`src/rtl/hazard_sched.sv`:
```
// hazard_sched: E/M/W scoreboard, forwarding, stall/squash control, perf counters.
// Build option: define HAZ_FWD_EN for forwarding with load-use-only stalls.
module hazard_sched #(
   parameter int CNT_W = 16
) (
   input  logic             clk,
   input  logic             rst,
   input  logic             de_valid,
   input  logic [31:0]      instr_de,
   input  logic             br_taken_exe,
   input  logic             mem_busy,
   output logic             stall_f,
   output logic             stall_d,
   output logic             bubble_e,
   output logic             flush_d,
   output logic             freeze,
   output logic [1:0]       fwd_a_sel,
   output logic [1:0]       fwd_b_sel,
   output logic [CNT_W-1:0] stall_cnt,
   output logic [CNT_W-1:0] flush_cnt
);

   typedef struct packed {
      logic       valid;
      logic       wb_en;
      logic       is_load;
      logic [4:0] rd;
   } sb_t;

   typedef enum logic {
      RUN,
      SQ2
   } state_t;

   localparam logic [6:0] OP_LUI   = 7'b0110111;
   localparam logic [6:0] OP_AUIPC = 7'b0010111;
   localparam logic [6:0] OP_JAL   = 7'b1101111;
   localparam logic [6:0] OP_JALR  = 7'b1100111;
   localparam logic [6:0] OP_LOAD  = 7'b0000011;
   localparam logic [6:0] OP_IMM   = 7'b0010011;
   localparam logic [6:0] OP_OP    = 7'b0110011;
   localparam logic [6:0] OP_BR    = 7'b1100011;
   localparam logic [6:0] OP_ST    = 7'b0100011;

   sb_t              e_q, m_q, w_q, e_d;
   state_t           state_q, state_d;
   logic [CNT_W-1:0] stall_cnt_q, stall_cnt_d;
   logic [CNT_W-1:0] flush_cnt_q, flush_cnt_d;

   logic [6:0] opc;
   logic [4:0] rs1, rs2, rd;
   logic       dec_wr, dec_ld, use1, use2;
   logic       a_e, a_m, a_w, b_e, b_m, b_w;
   logic       dstall, squash;
   logic       unused_bits;

   assign opc = instr_de[6:0];
   assign rd  = instr_de[11:7];
   assign rs1 = instr_de[19:15];
   assign rs2 = instr_de[24:20];

   always_comb begin
      dec_wr = 1'b0;
      dec_ld = 1'b0;
      use1   = 1'b0;
      use2   = 1'b0;
      unique case (opc)
         OP_LUI, OP_AUIPC, OP_JAL: dec_wr = 1'b1;
         OP_JALR, OP_IMM: begin
            dec_wr = 1'b1;
            use1   = 1'b1;
         end
         OP_LOAD: begin
            dec_wr = 1'b1;
            dec_ld = 1'b1;
            use1   = 1'b1;
         end
         OP_OP: begin
            dec_wr = 1'b1;
            use1   = 1'b1;
            use2   = 1'b1;
         end
         OP_BR, OP_ST: begin
            use1 = 1'b1;
            use2 = 1'b1;
         end
         default: ;
      endcase
   end

   function automatic logic hit(sb_t s, logic [4:0] rs, logic used);
      return used && s.valid && s.wb_en && (s.rd != 5'd0) && (s.rd == rs);
   endfunction

   assign a_e = hit(e_q, rs1, use1 & de_valid);
   assign a_m = hit(m_q, rs1, use1 & de_valid);
   assign a_w = hit(w_q, rs1, use1 & de_valid);
   assign b_e = hit(e_q, rs2, use2 & de_valid);
   assign b_m = hit(m_q, rs2, use2 & de_valid);
   assign b_w = hit(w_q, rs2, use2 & de_valid);

`ifdef HAZ_FWD_EN
   function automatic logic [1:0] fsel(logic e, logic m, logic w, logic eld);
      if (e && !eld) return 2'b01;
      if (m)         return 2'b10;
      if (w)         return 2'b11;
      return 2'b00;
   endfunction

   assign dstall    = (a_e | b_e) & e_q.is_load;
   assign fwd_a_sel = fsel(a_e, a_m, a_w, e_q.is_load);
   assign fwd_b_sel = fsel(b_e, b_m, b_w, e_q.is_load);
`else
   // No bypass network: wait until the producer has left W.
   assign dstall    = a_e | a_m | a_w | b_e | b_m | b_w;
   assign fwd_a_sel = 2'b00;
   assign fwd_b_sel = 2'b00;
`endif

   assign squash = (state_q == SQ2) | br_taken_exe;

   always_comb begin
      stall_f     = 1'b0;
      stall_d     = 1'b0;
      bubble_e    = 1'b0;
      flush_d     = 1'b0;
      freeze      = 1'b0;
      state_d     = state_q;
      stall_cnt_d = stall_cnt_q;
      flush_cnt_d = flush_cnt_q;
      if (mem_busy) begin
         freeze  = 1'b1;
         stall_f = 1'b1;
         stall_d = 1'b1;
      end else if (squash) begin
         flush_d  = 1'b1;
         bubble_e = 1'b1;
         if (state_q == RUN) begin
            state_d = SQ2;
            if (flush_cnt_q != '1) flush_cnt_d = flush_cnt_q + CNT_W'(1);
         end else begin
            state_d = RUN;
         end
      end else if (dstall) begin
         stall_f  = 1'b1;
         stall_d  = 1'b1;
         bubble_e = 1'b1;
         if (stall_cnt_q != '1) stall_cnt_d = stall_cnt_q + CNT_W'(1);
      end
      e_d = '0;
      if (de_valid && !bubble_e && !flush_d) begin
         e_d = '{valid: 1'b1, wb_en: dec_wr, is_load: dec_ld, rd: rd};
      end
   end

   always_ff @(posedge clk or posedge rst) begin
      if (rst) begin
         e_q         <= '0;
         m_q         <= '0;
         w_q         <= '0;
         state_q     <= RUN;
         stall_cnt_q <= '0;
         flush_cnt_q <= '0;
      end else if (!mem_busy) begin
         w_q         <= m_q;
         m_q         <= e_q;
         e_q         <= e_d;
         state_q     <= state_d;
         stall_cnt_q <= stall_cnt_d;
         flush_cnt_q <= flush_cnt_d;
      end
   end

   assign stall_cnt = stall_cnt_q;
   assign flush_cnt = flush_cnt_q;

   assign unused_bits = ^{instr_de[31:25], instr_de[14:12],
                          w_q.is_load, e_q.is_load};

endmodule

```
`config.mk`:
```
export PLATFORM = asap7
export DESIGN_NAME = hazard_sched
export DESIGN_NICKNAME = d
export VERILOG_FILES = /design/src/rtl/hazard_sched.sv
export SDC_FILE = /design/constraint.sdc
export NUM_CORES = 1
export LEC_CHECK = 0
export BUFFER_PORTS_ARGS = -buffer_cell BUFx2_ASAP7_75t_R
export CORE_UTILIZATION = 55
export CORNER = TC
export DETAILED_ROUTE_END_ITERATION = 12
export GPL_ROUTABILITY_DRIVEN = 0
export HOLD_SLACK_MARGIN = 12.0
export PLACE_DENSITY = 0.81
export SYNTH_ARGS = -nofsm -noshare
export SYNTH_HDL_FRONTEND = slang
export SYNTH_SLANG_ARGS = --single-unit
```
`constraint.sdc`:
```
# times in ps, capacitances in fF
create_clock -name clk -period 440 [get_ports clk]
set_input_delay 66 -clock clk [delete_from_list [all_inputs] [get_ports clk]]
set_output_delay 66 -clock clk [all_outputs]
set_load 10 [all_outputs]
```
==> results by group, run 1 <==
Route
  • Router iterations before antenna repair: 2
  • Initial drt markers: 90
  • WL final: 833 um
  • Via density: 6.339
  • Routed via count: 3176
  • Post-route DRC: 0
  • Number of nets still failing antenna checks after routing: 0
  • Wirelength per Cell: 1.663 um

Clock network
  • Later-pin clock latency in the skew report: 61 ps
  • TritonCTS Sinks: 54
  • Buffer levels on the longest clock path: 2
  • TritonCTS clock tree: done
  • Root buf cell: BUFx2
  • CTS buffer count: 5
  • H-tree depth: 2
  • Clock transition at the registers of the reported paths: 52 ps

Worst setup path
  • Critical Path End Type: primary output
  • Worst setup slack for register-to-register paths: 40 ps
  • Arr. time, crit path: 363 ps
  • Crit Path Class: flip-flop to primary output
  • Kind of launch point of the worst setup path: flip-flop
  • Required time of the critical path: 374 ps
  • Highest net fanout along the worst path: 5

Yosys
  • Library cells used by synthesis: 33
  • Syn avg cell area: 0.1496 um2
  • Post-Synthesis Cells: 305
  • Sequential area share after synthesis: 0.4486
  • Number of register bits inferred by synthesis: 54
  • Post-Syn Area: 45.64 um2
  • Synth warnings: 1

Timing
  • Actual transition at the worst max-transition pin: 243.2 ps
  • Sum of negative setup slack: 0 ps
  • Smallest hold slack: 15.48 ps
  • Portion of the clock cycle consumed by the worst path in the final layout: 0.9739
  • Worst slew margin relative to its limit: 0.2400
  • Final critical path time including I/O delays and setup: 428.5 ps
  • Unrepaired setup endpoints after global routing: false
  • Maximum clock frequency: 2334 MHz
  • Final setup violation count: 0
  • Count of final hold-check violations: 0
  • Slew Limit Fails: 0
  • Worst clock skew on the final layout: 6.952 ps

Floorplan
  • IO Count: 78
  • Area inside the core boundary: 80.83 um2
  • Die area: 123.4 um2
  • Chip width: 11.11 um
  • Starting utilization of the core area: 0.5646
  • Height of the die: 11.11 um
  • Floorplan row count: 33

Finish
  • Most common cell after layout, fill and taps aside: BUFx2
  • Count of filler cells inserted in the layout: 415
  • Utilization of the core after routing: 0.6876
  • Fraction of layout cells with a size suffix above 1: 0.3839
  • Most used cells in the layout excluding fill and tap cells: BUFx2 (69), DFFASRHQNx1 (54), TIEHIx1 (54), INVx1 (52), XOR2x2 (30)
  • Net count, final: 471
  • Antenna diode instance count: 0
  • Area growth from synthesis to layout: 21.79%
  • Non-Filler Cell Area, Final: 55.58 um2

Place
  • Post-detail-place hpwl: 638.2 um
  • Port Buffer Count: 63
  • Placed inst area: 53.90 um2

Power
  • Sw Pwr: 0.1455 mW
  • Switching part of the total power: 0.4304
  • Design internal power: 0.1925 mW
  • Sequential share of power: 0.421
  • Combinational share of power: 0.380
  • Maximum VDD drop: 1.968 mV
  • Total power divided by cell area: 6082 mW/mm2
  • Leakage power total: 39.61 nW
  • Power consumption: 0.3380 mW
  • Clock network fraction of total power: 0.199

Status
  • Run status: completed

Global route
  • Final global-route overflow total: 0
  • Overall fraction of global-route tracks in use: 0.08426
  • Via count of the first global-routing pass: 2975
  • Maximum number of pins on one net before global-route repair: 55
  • First-pass GRT wire length: 1.377 mm

Hold path
  • HP Class: input port to flip-flop

Job
  • Number of maximum-capacitance violations: 0
Yosys cell counts (all sizes together):
cell	n	area, um2
OR2	5	0.4666
OAI21	5	0.5832
OA33	1	0.1458
TIEHI	1	0.04374
TIELO	1	0.04374
OA21	9	0.9185
XNOR2	15	2.435
AND4	4	0.4228
AO22	8	1.050
OR5	4	0.4811
XOR2	30	4.811
OR4	6	0.6124
NOR2	9	0.7873
AOI21	24	2.799
DFFASRHQN	54	20.47
AO32	2	0.2333
AND2	15	1.312
BUF	11	1.064
AO21	9	0.7873
OA211	2	0.2333
NAND2	12	1.050
INV	53	2.318
AOI211	2	0.3499
OR3	9	0.7873
AND3	8	0.7290
AND5	6	0.6998
power by group through the flow:
stage          Clock (mW)  Sequential [mW]  Combinational, mW
3_3_place_gp            0            0.147              0.123
2_1_floorplan           0            0.145              0.103
3_5_place_dp            0            0.147              0.124
4_1_cts            0.0681            0.142              0.128
6_report           0.0671            0.142              0.128
5_1_grt            0.0722            0.144              0.133
area by class of cell:
type                            count  area (um2)  area share
Sequential cell                    54       20.47      0.3683
Tap cell                           66       1.925     0.03463
Multi-Input combinational cell    185       21.72      0.3909
Clock inverter                      3      0.3062    0.005509
Inverter                           53       2.333     0.04197
Timing Repair Buffer               77       5.919      0.1065
Clock buffer                        5      0.3645    0.006558
Tie cell                           58       2.537     0.04565
final timing paths:
check	startpoint	endpoint	cells past startpoint
max	m_q[4]	stall_d	7
min	instr_de[9]	e_q[2]	2
max reg2reg	stall_cnt[2]	stall_cnt[0]	7
min reg2reg	flush_cnt[15]	flush_cnt[15]	1
max in group asynchronous	rst	m_q[1]	2
min in group asynchronous	rst	flush_cnt[8]	2
metal layers:
| layer | global-route usage | vias to the layer above | wire (um) |
|---|---|---|---|
| M7 | 0 | - | 0 |
| M1 | - | 1192 | - |
| M2 | 0.1810 | 1739 | 290 |
| M3 | 0.1723 | 202 | 423 |
| M5 | 0.02969 | 0 | 39 |
| M4 | 0.02858 | 43 | 80 |
| M6 | 0 | 0 | 0 |
through the flow:
step | std cells | setup slack (ps)
after global placement | 483 | 46.94
after detailed placement | 483 | 44.31
final | 501 | 11.49
after global routing | 501 | 2.091
after CTS | 497 | 5.739
after floorplan | 361 | 27.40
registers in the layout, summed over array words and instances (netlist names):
register and cells:
e_q 7, flush_cnt 16, state_q 1, stall_cnt 16
m_q 7, w_q 7
repair_timing:
item | 4_1_cts | 5_1_grt
hold endpoints to repair | 0 | 4
gates resized for setup | 4 | 5
setup endpoints to repair | 3 | 2
setup buffers | 6 | 0
hold buffers | 0 | 4
worst max-delay path, cell delays in order (launching register included):
cell         delay (ps)
DFFASRHQNx1          88
XOR2x2               43
AND5x1               39
AO22x1               25
AO21x1               19
AO22x2               32
AO21x2               29
BUFx6f               25
logic make-up (layout without fill, tap and decap cells):
logic type	after synthesis	in the layout	synth area share
buffers and inverters	64	138	0.07412
AO/OA/AOI/OAI	62	62	0.1556
XOR/XNOR	45	45	0.1588
AND/OR/NAND/NOR	78	78	0.1610
flip-flops	54	54	0.4486
other	2	58	0.001917
Note: power is estimated with default switching activity, not from simulation.
==> run 2, diff against run 1 <==
==> config.mk (replaced) <==
export PLATFORM = asap7
export DESIGN_NAME = hazard_sched
export DESIGN_NICKNAME = d
export VERILOG_FILES = /design/src/rtl/hazard_sched.sv
export SDC_FILE = /design/constraint.sdc
export NUM_CORES = 1
export LEC_CHECK = 0
export BUFFER_PORTS_ARGS = -buffer_cell BUFx3_ASAP7_75t_R
export CORE_ASPECT_RATIO = 0.6
export CORE_UTILIZATION = 50
export CORNER = TC
export DETAILED_ROUTE_END_ITERATION = 12
export GPL_ROUTABILITY_DRIVEN = 0
export HOLD_SLACK_MARGIN = 12.0
export PLACE_DENSITY = 0.75
export SYNTH_ARGS = -nofsm -noshare
export SYNTH_HDL_FRONTEND = slang
export SYNTH_SLANG_ARGS = --single-unit
==> run 2 against run 1 <==
  * Die area up 9.2%
  * Hold slack improved by 2.7 ps
  * Clock power increased by 22%
  * Critical path type unchanged
  * Critical endpoint is now stall_f
  * Critical path depth did not move
  * Utilization is 5.7 points lower
  * Maximum frequency shrank 0.66%
  * Final cell count decreased by 2.2%
==> results by group, run 2 (same netlist as run 1, synthesis figures left out) <==
Worst setup path
  • Worst setup slack for register-to-register paths: 25 ps (-15 ps)
  • Kind of launch point of the worst setup path: flip-flop
  • Highest net fanout along the worst path: 5 (unchanged)
  • FF-to-FF path depth: 7 (unchanged)
  • Crit Path Class: flip-flop to primary output
  • Arr. time, crit path: 365 ps (+3 ps)
  • Critical Path End Type: primary output
  • Required time of the critical path: 374 ps (about the same)
  • Reg-to-reg endpoint: stall_cnt[11]
  • Origin of the critical flop-to-flop path: stall_cnt[0]
  • Cell at the slowest stage of the critical path: DFFASRHQNx1
  • Most prevalent standard cell on the critical path: AO21x1
  • Maximum single-stage delay on the critical path: 84 ps (-4 ps)
  • Critical path cell sequence: XOR2x2, AND5x1, AO22x1, AO21x1, AO22x2, AO21x1, BUFx3

Timing
  • Worst clock skew on the final layout: 4.734 ps (-2.218 ps)
  • Count of final hold-check violations: 0 (unchanged)
  • Sum of negative setup slack: 0 ps (unchanged)
  • Unrepaired setup endpoints after global routing: true
  • Smallest hold slack: 18.22 ps (+2.738 ps)
  • Maximum clock frequency: 2318 MHz (-0.66%)
  • Portion of the clock cycle consumed by the worst path in the final layout: 0.9804 (+0.006454)
  • Final setup violation count: 0 (unchanged)
  • Actual transition at the worst max-transition pin: 243.4 ps (+0.1532 ps)
  • Slew Limit Fails: 0 (unchanged)
  • Final critical path time including I/O delays and setup: 431.4 ps (+2.840 ps)
  • Post-layout worst setup margin: 8.646 ps (-2.840 ps)
  • Worst slew margin relative to its limit: 0.2395 (-0.0004790)

Power
  • Leakage power total: 43.10 nW (+8.8%)
  • Clock network fraction of total power: 0.228 (+0.029)
  • Maximum VDD drop: 2.272 mV (+15%)
  • Switching part of the total power: 0.4015 (-0.02892)
  • Sw Pwr: 0.1445 mW (-0.68%)
  • Sequential share of power: 0.400 (-0.021)
  • Total power divided by cell area: 6387 mW/mm2 (+5.0%)
  • Design internal power: 0.2154 mW (+12%)
  • Combinational share of power: 0.373 (-0.007)

Global route
  • Maximum number of pins on one net before global-route repair: 55 (unchanged)
  • First-pass GRT wire length: 1.415 mm (+2.8%)
  • Overall fraction of global-route tracks in use: 0.08205 (-0.002208)
  • Via count of the first global-routing pass: 2966 (-0.30%)
  • Final global-route overflow total: 0 (unchanged)

Route
  • Total routed wire length on the M2 layer: 343 um (+18%)
  • Routed via count: 3165 (-0.35%)
  • Router iterations before antenna repair: 4 (+2)
  • Post-route DRC: 0 (unchanged)
  • WL final: 872 um (+4.7%)
  • Via density: 6.459 (+1.9%)
  • Total length of routed M3 wires: 408 um (-3.5%)
  • Wirelength per Cell: 1.780 um (+7.0%)
  • Amount of wire on M4 after detailed routing: 80 um (unchanged)
  • Number of nets still failing antenna checks after routing: 0 (unchanged)
  • Initial drt markers: 51 (-43%)

Finish
  • Total area of sequential cells: 20.47 um2 (unchanged)
  • Area growth from synthesis to layout: 23.48%
  • Fraction of layout cells with a size suffix above 1: 0.3830 (-0.0008805)
  • Most common cell after layout, fill and taps aside: BUFx3
  • Most used cells in the layout excluding fill and tap cells: BUFx3 (78), DFFASRHQNx1 (54), TIEHIx1 (54), INVx1 (52), XOR2x2 (30)
  • Number of cells in the finished layout apart from fillers: 490 (-2.2%)
  • Count of filler cells inserted in the layout: 484 (+17%)
  • Multi-input gate area: 21.71 um2 (about the same)
  • Net count, final: 472 (+0.21%)
  • Antenna diode instance count: 0 (unchanged)

Floorplan
  • Chip width: 14.33 um (+29%)
  • Starting utilization of the core area: 0.5107 (-0.05388)
  • Height of the die: 9.400 um (-15%)
  • Floorplan row count: 27 (-18%)
  • Area inside the core boundary: 89.36 um2 (+11%)
  • Die area: 134.7 um2 (+9.2%)
  • IO Count: 78 (unchanged)

Hold path
  • HP Class: input port to flip-flop
  • Worst Hold Launch: instr_de[7]
  • WHS Endpoint: e_q[0]
  • Min-Delay Path Depth: 2 (unchanged)

Clock network
  • CTS buffer count: 5 (unchanged)
  • Buffer levels on the longest clock path: 2 (unchanged)
  • TritonCTS clock tree: done
  • Root buf cell: BUFx4
  • Clock transition at the registers of the reported paths: 32 ps (-21 ps)
  • Later-pin clock latency in the skew report: 61 ps (about the same)
  • TritonCTS Sinks: 54 (unchanged)
  • H-tree depth: 2 (unchanged)

Place
  • Worst slack at placement: 33.38 ps (-10.93 ps)
  • Number of placed cells counting well taps: 472 (-2.3%)
  • Port Buffer Count: 63 (unchanged)
  • Post-detail-place hpwl: 678.8 um (+6.4%)

Status
  • Run status: completed

Job
  • Number of maximum-capacitance violations: 0 (unchanged)
## run 2: cell count changes in the layout (fill, tap and decap cells not counted), sizes merged
| cell | previous run | this run |
|---|---|---|
| BUF | 82 | 84 |
| INV | 56 | 55 |
## run 2: area by class of cell
class | instances | area share
tap | 54 | 0.02794
sequential | 54 | 0.3633
tie | 58 | 0.04502
clock inverter | 2 | 0.003364
multi-input combinational | 185 | 0.3853
timing repair buffer | 78 | 0.1211
clock buffer | 6 | 0.01268
inverter | 53 | 0.04140
## run 2: worst max-delay path, delay by kind of cell, from the launching register on
kind            cells  cell delay (ps)
compound gates      4              101
flops               1               84
xor+xnor            1               43
simple gates        1               42
buf+inv             1               32
## run 2: layer usage
layer / up-vias / track usage / part of all wire
M6: 0 / 0 / 0
M7: - / 0 / 0
M3: 203 / 0.1527 / 0.47
M4: 58 / 0.03106 / 0.092
M1: 1196 / - / -
M5: 0 / 0.02567 / 0.045
M2: 1708 / 0.1937 / 0.39
## run 2: timing repair
| item | 4_1_cts | 5_1_grt |
|---|---|---|
| setup buffers | 9 | 1 |
| hold buffers | 0 | 0 |
| setup endpoints to repair | 3 | 2 |
| gates cloned | 0 | 0 |
| resized for setup | 1 | 0 |
## run 2: how the worst max path moves through the flow
stage                       startpoint             to  slack (ps)  cells past startpoint
final                           m_q[3]        stall_f           9                      7
after global routing            m_q[3]        stall_f          -1                      7
after CTS                       m_q[3]        stall_f           9                      7
after detailed placement  stall_cnt[0]  stall_cnt[11]          33                      7
after global placement    stall_cnt[0]  stall_cnt[11]          34                      7
after floorplan                 m_q[3]        stall_f          27                      7
## run 2: metrics by stage
step	power [mW]	area, um2	util
floorplan	0.2472	48.08	-
global placement	0.2763	54.56	0.6105
detailed placement	0.2778	54.56	0.6105
CTS	0.3601	56.26	0.6296
global route	0.3709	56.35	0.6306
finish	0.3599	56.35	0.6306
## run 2: power by group through the flow
stage | sequential, mW | clock [mW] | combinational [mW]
4_1_cts | 0.144 | 0.0825 | 0.134
5_1_grt | 0.145 | 0.0868 | 0.139
3_5_place_dp | 0.148 | 0 | 0.130
2_1_floorplan | 0.145 | 0 | 0.103
6_report | 0.144 | 0.0820 | 0.134
3_3_place_gp | 0.147 | 0 | 0.129
==> run 3, diff against run 2 <==
--- a/config.mk
+++ b/config.mk
@@ -13,6 +13,7 @@
 export GPL_ROUTABILITY_DRIVEN = 0
 export HOLD_SLACK_MARGIN = 12.0
 export PLACE_DENSITY = 0.75
+export SLEW_MARGIN = 25
 export SYNTH_ARGS = -nofsm -noshare
 export SYNTH_HDL_FRONTEND = slang
 export SYNTH_SLANG_ARGS = --single-unit
==> constraint.sdc (replaced) <==
# times in ps, capacitances in fF
create_clock -name clk -period 440 [get_ports clk]
set_input_delay 22 -clock clk [delete_from_list [all_inputs] [get_ports clk]]
set_output_delay 22 -clock clk [all_outputs]
set_load 10 [all_outputs]
==> run 3 against run 2 <==
  * Count of clock-buffer cells in the layout shrank 1
  * Final area is 2.4% higher
  * Die area is the same
  * Register-to-register slack worse by 7 ps
  * Hold slack worse by 1.8 ps
  * Final cell count grew 3.1%
  * Sequential share of layout area down 0.84 points
  * Clock skew about the same
  * Wire length decreased by 0.80%
  * Power shrank 1.4%
  * Clock power fell by 7.8%
  * Sequential power barely moved
  * Critical path type is now flip-flop to flip-flop
==> results by group, run 3 (same netlist as run 1, synthesis figures left out) <==
Status
  • Run status: completed

Timing
  • Portion of the clock cycle consumed by the worst path in the final layout: 0.9573 (-0.02307)
  • Worst clock skew on the final layout: 4.744 ps (+0.009380 ps)
  • Final critical path time including I/O delays and setup: 421.2 ps (-10.15 ps)
  • Sum of negative setup slack: 0 ps (unchanged)
  • Slew Limit Fails: 0 (unchanged)
  • Actual transition at the worst max-transition pin: 107.0 ps (-136.4 ps)
  • Final setup violation count: 0 (unchanged)
  • Unrepaired setup endpoints after global routing: false
  • Worst slew margin relative to its limit: 0.6657 (+0.4262)
  • Maximum clock frequency: 2374 MHz (+2.4%)
  • Count of final hold-check violations: 0 (unchanged)
  • Smallest hold slack: 16.47 ps (-1.753 ps)

Floorplan
  • Area inside the core boundary: 89.36 um2 (unchanged)
  • Die area: 134.7 um2 (unchanged)
  • IO Count: 78 (unchanged)
  • Height of the die: 9.400 um (unchanged)
  • Starting utilization of the core area: 0.5107 (unchanged)
  • Chip width: 14.33 um (unchanged)
  • Floorplan row count: 27 (unchanged)

Finish
  • Most used cells in the layout excluding fill and tap cells: BUFx3 (68), DFFASRHQNx1 (54), TIEHIx1 (54), INVx1 (52), XOR2x2 (30)
  • Utilization of the core after routing: 0.6456 (+0.01501)
  • Count of filler cells inserted in the layout: 480 (-0.83%)
  • Most common cell after layout, fill and taps aside: BUFx3
  • Antenna diode instance count: 0 (unchanged)
  • Fraction of layout cells with a size suffix above 1: 0.4013 (+0.01830)
  • Area growth from synthesis to layout: 26.42%
  • Net count, final: 487 (+3.2%)

Clock network
  • TritonCTS clock tree: done
  • Buffer levels on the longest clock path: 2 (unchanged)
  • Later-pin clock latency in the skew report: 61 ps (about the same)
  • Root buf cell: BUFx4
  • Number of resized instances in the post-cts repair step: 0 (-1)
  • H-tree depth: 2 (unchanged)
  • CTS buffer count: 5 (unchanged)
  • Clock transition at the registers of the reported paths: 32 ps (about the same)
  • TritonCTS Sinks: 54 (unchanged)

Place
  • Port Buffer Count: 63 (unchanged)
  • Post-detail-place hpwl: 671.8 um (-1.0%)

Power
  • Total power divided by cell area: 6153 mW/mm2 (-3.7%)
  • Maximum VDD drop: 1.667 mV (-27%)
  • Leakage power total: 44.67 nW (+3.7%)

Hold path
  • HP Class: input port to async pin

Route
  • Post-route DRC: 0 (unchanged)
  • Router iterations before antenna repair: 4 (unchanged)
  • WL final: 865 um (-0.80%)
  • Via density: 6.394 (-1.0%)
  • Initial drt markers: 80 (+57%)
  • Routed via count: 3229 (+2.0%)
  • Wirelength per Cell: 1.713 um (-3.7%)
  • Number of nets still failing antenna checks after routing: 0 (unchanged)

Worst setup path
  • Required time of the critical path: 488 ps (+114 ps)
  • Critical Path End Type: flip-flop
  • Crit Path Class: flip-flop to flip-flop
  • Arr. time, crit path: 469 ps (+104 ps)
  • Kind of launch point of the worst setup path: flip-flop
  • Highest net fanout along the worst path: 12 (+7)

Global route
  • Via count of the first global-routing pass: 3019 (+1.8%)
  • Overall fraction of global-route tracks in use: 0.08002 (-0.002029)
  • Maximum number of pins on one net before global-route repair: 55 (unchanged)
  • Final global-route overflow total: 0 (unchanged)
  • First-pass GRT wire length: 1.394 mm (-1.5%)

Job
  • Number of maximum-capacitance violations: 0 (unchanged)
==> run 3: cell count changes in the layout (fill, tap and decap cells not counted) <==
cell     before  now
BUFx2         0   23
BUFx3        78   68
BUFx16f       0    2
AO22x1        7    8
AO22x2        1    0
BUFx10        1    0
INVx3         1    0
INVx4         0    1
INVx5         0    1
==> run 3: routing by layer <==
metal,share of wire,wire [um],track usage,vias up
M1,-,-,-,1225
M2,0.41,353,0.1896,1749
M3,0.45,390,0.1459,194
M4,0.086,74,0.03164,61
M5,0.053,46,0.02662,0
M6,0,0,0,0
M7,0,0,0,-
==> run 3: through the flow <==
stage	area, um2	std cells	total power, mW	setup slack (ps)
finish	57.69	505	0.3550	18.80
global route	57.69	505	0.3657	9.875
CTS	56.83	500	0.3537	21.16
detailed placement	54.56	472	0.2777	24.98
global placement	54.56	472	0.2764	29.04
floorplan	48.08	361	0.2472	70.01
==> run 3: cell type report <==
type / instances / area, um2 / share of cell area
clock buffers: 5 / 0.5103 / 0.008845
well taps: 54 / 1.575 / 0.02729
flip-flops and latches: 54 / 20.47 / 0.3548
clock inverters: 3 / 0.3062 / 0.005307
multi-input cells: 185 / 21.70 / 0.3760
tie cells: 58 / 2.537 / 0.04397
inverters: 53 / 2.333 / 0.04043
repair buffers: 93 / 8.267 / 0.1433
==> run 3: final timing paths <==
check,to,startpoint,slack (ps),cells after the start
worst max-delay path,stall_cnt[0],stall_cnt[3],19,7
worst min-delay path,stall_cnt[6],rst,16,5
worst max register to register,stall_cnt[0],stall_cnt[3],19,7
worst min register to register,flush_cnt[15],flush_cnt[15],59,1
max in group asynchronous,stall_cnt[12],rst,397,5
min in group clk,state_q,br_taken_exe,17,4
==> run 3: critical path: stages (launching register included) <==
cell and delay, ps:
DFFASRHQNx1 71, OR5x2 66, OR4x1 46, OR5x1 54
AND3x1 20, AO32x1 64, BUFx3 50, XNOR2x2 34
==> run 3: power by group <==
group	switching [mW]	internal (mW)	leakage, nW
combinational	0.0771	0.0579	34.7
sequential	0.0187	0.126	8.99
clock	0.0505	0.0251	0.981
==> run 3: repair_timing <==
action | 4_1_cts | 5_1_grt
hold endpoints to repair | 14 | 54
setup buffers | 0 | 0
hold buffers | 20 | 3
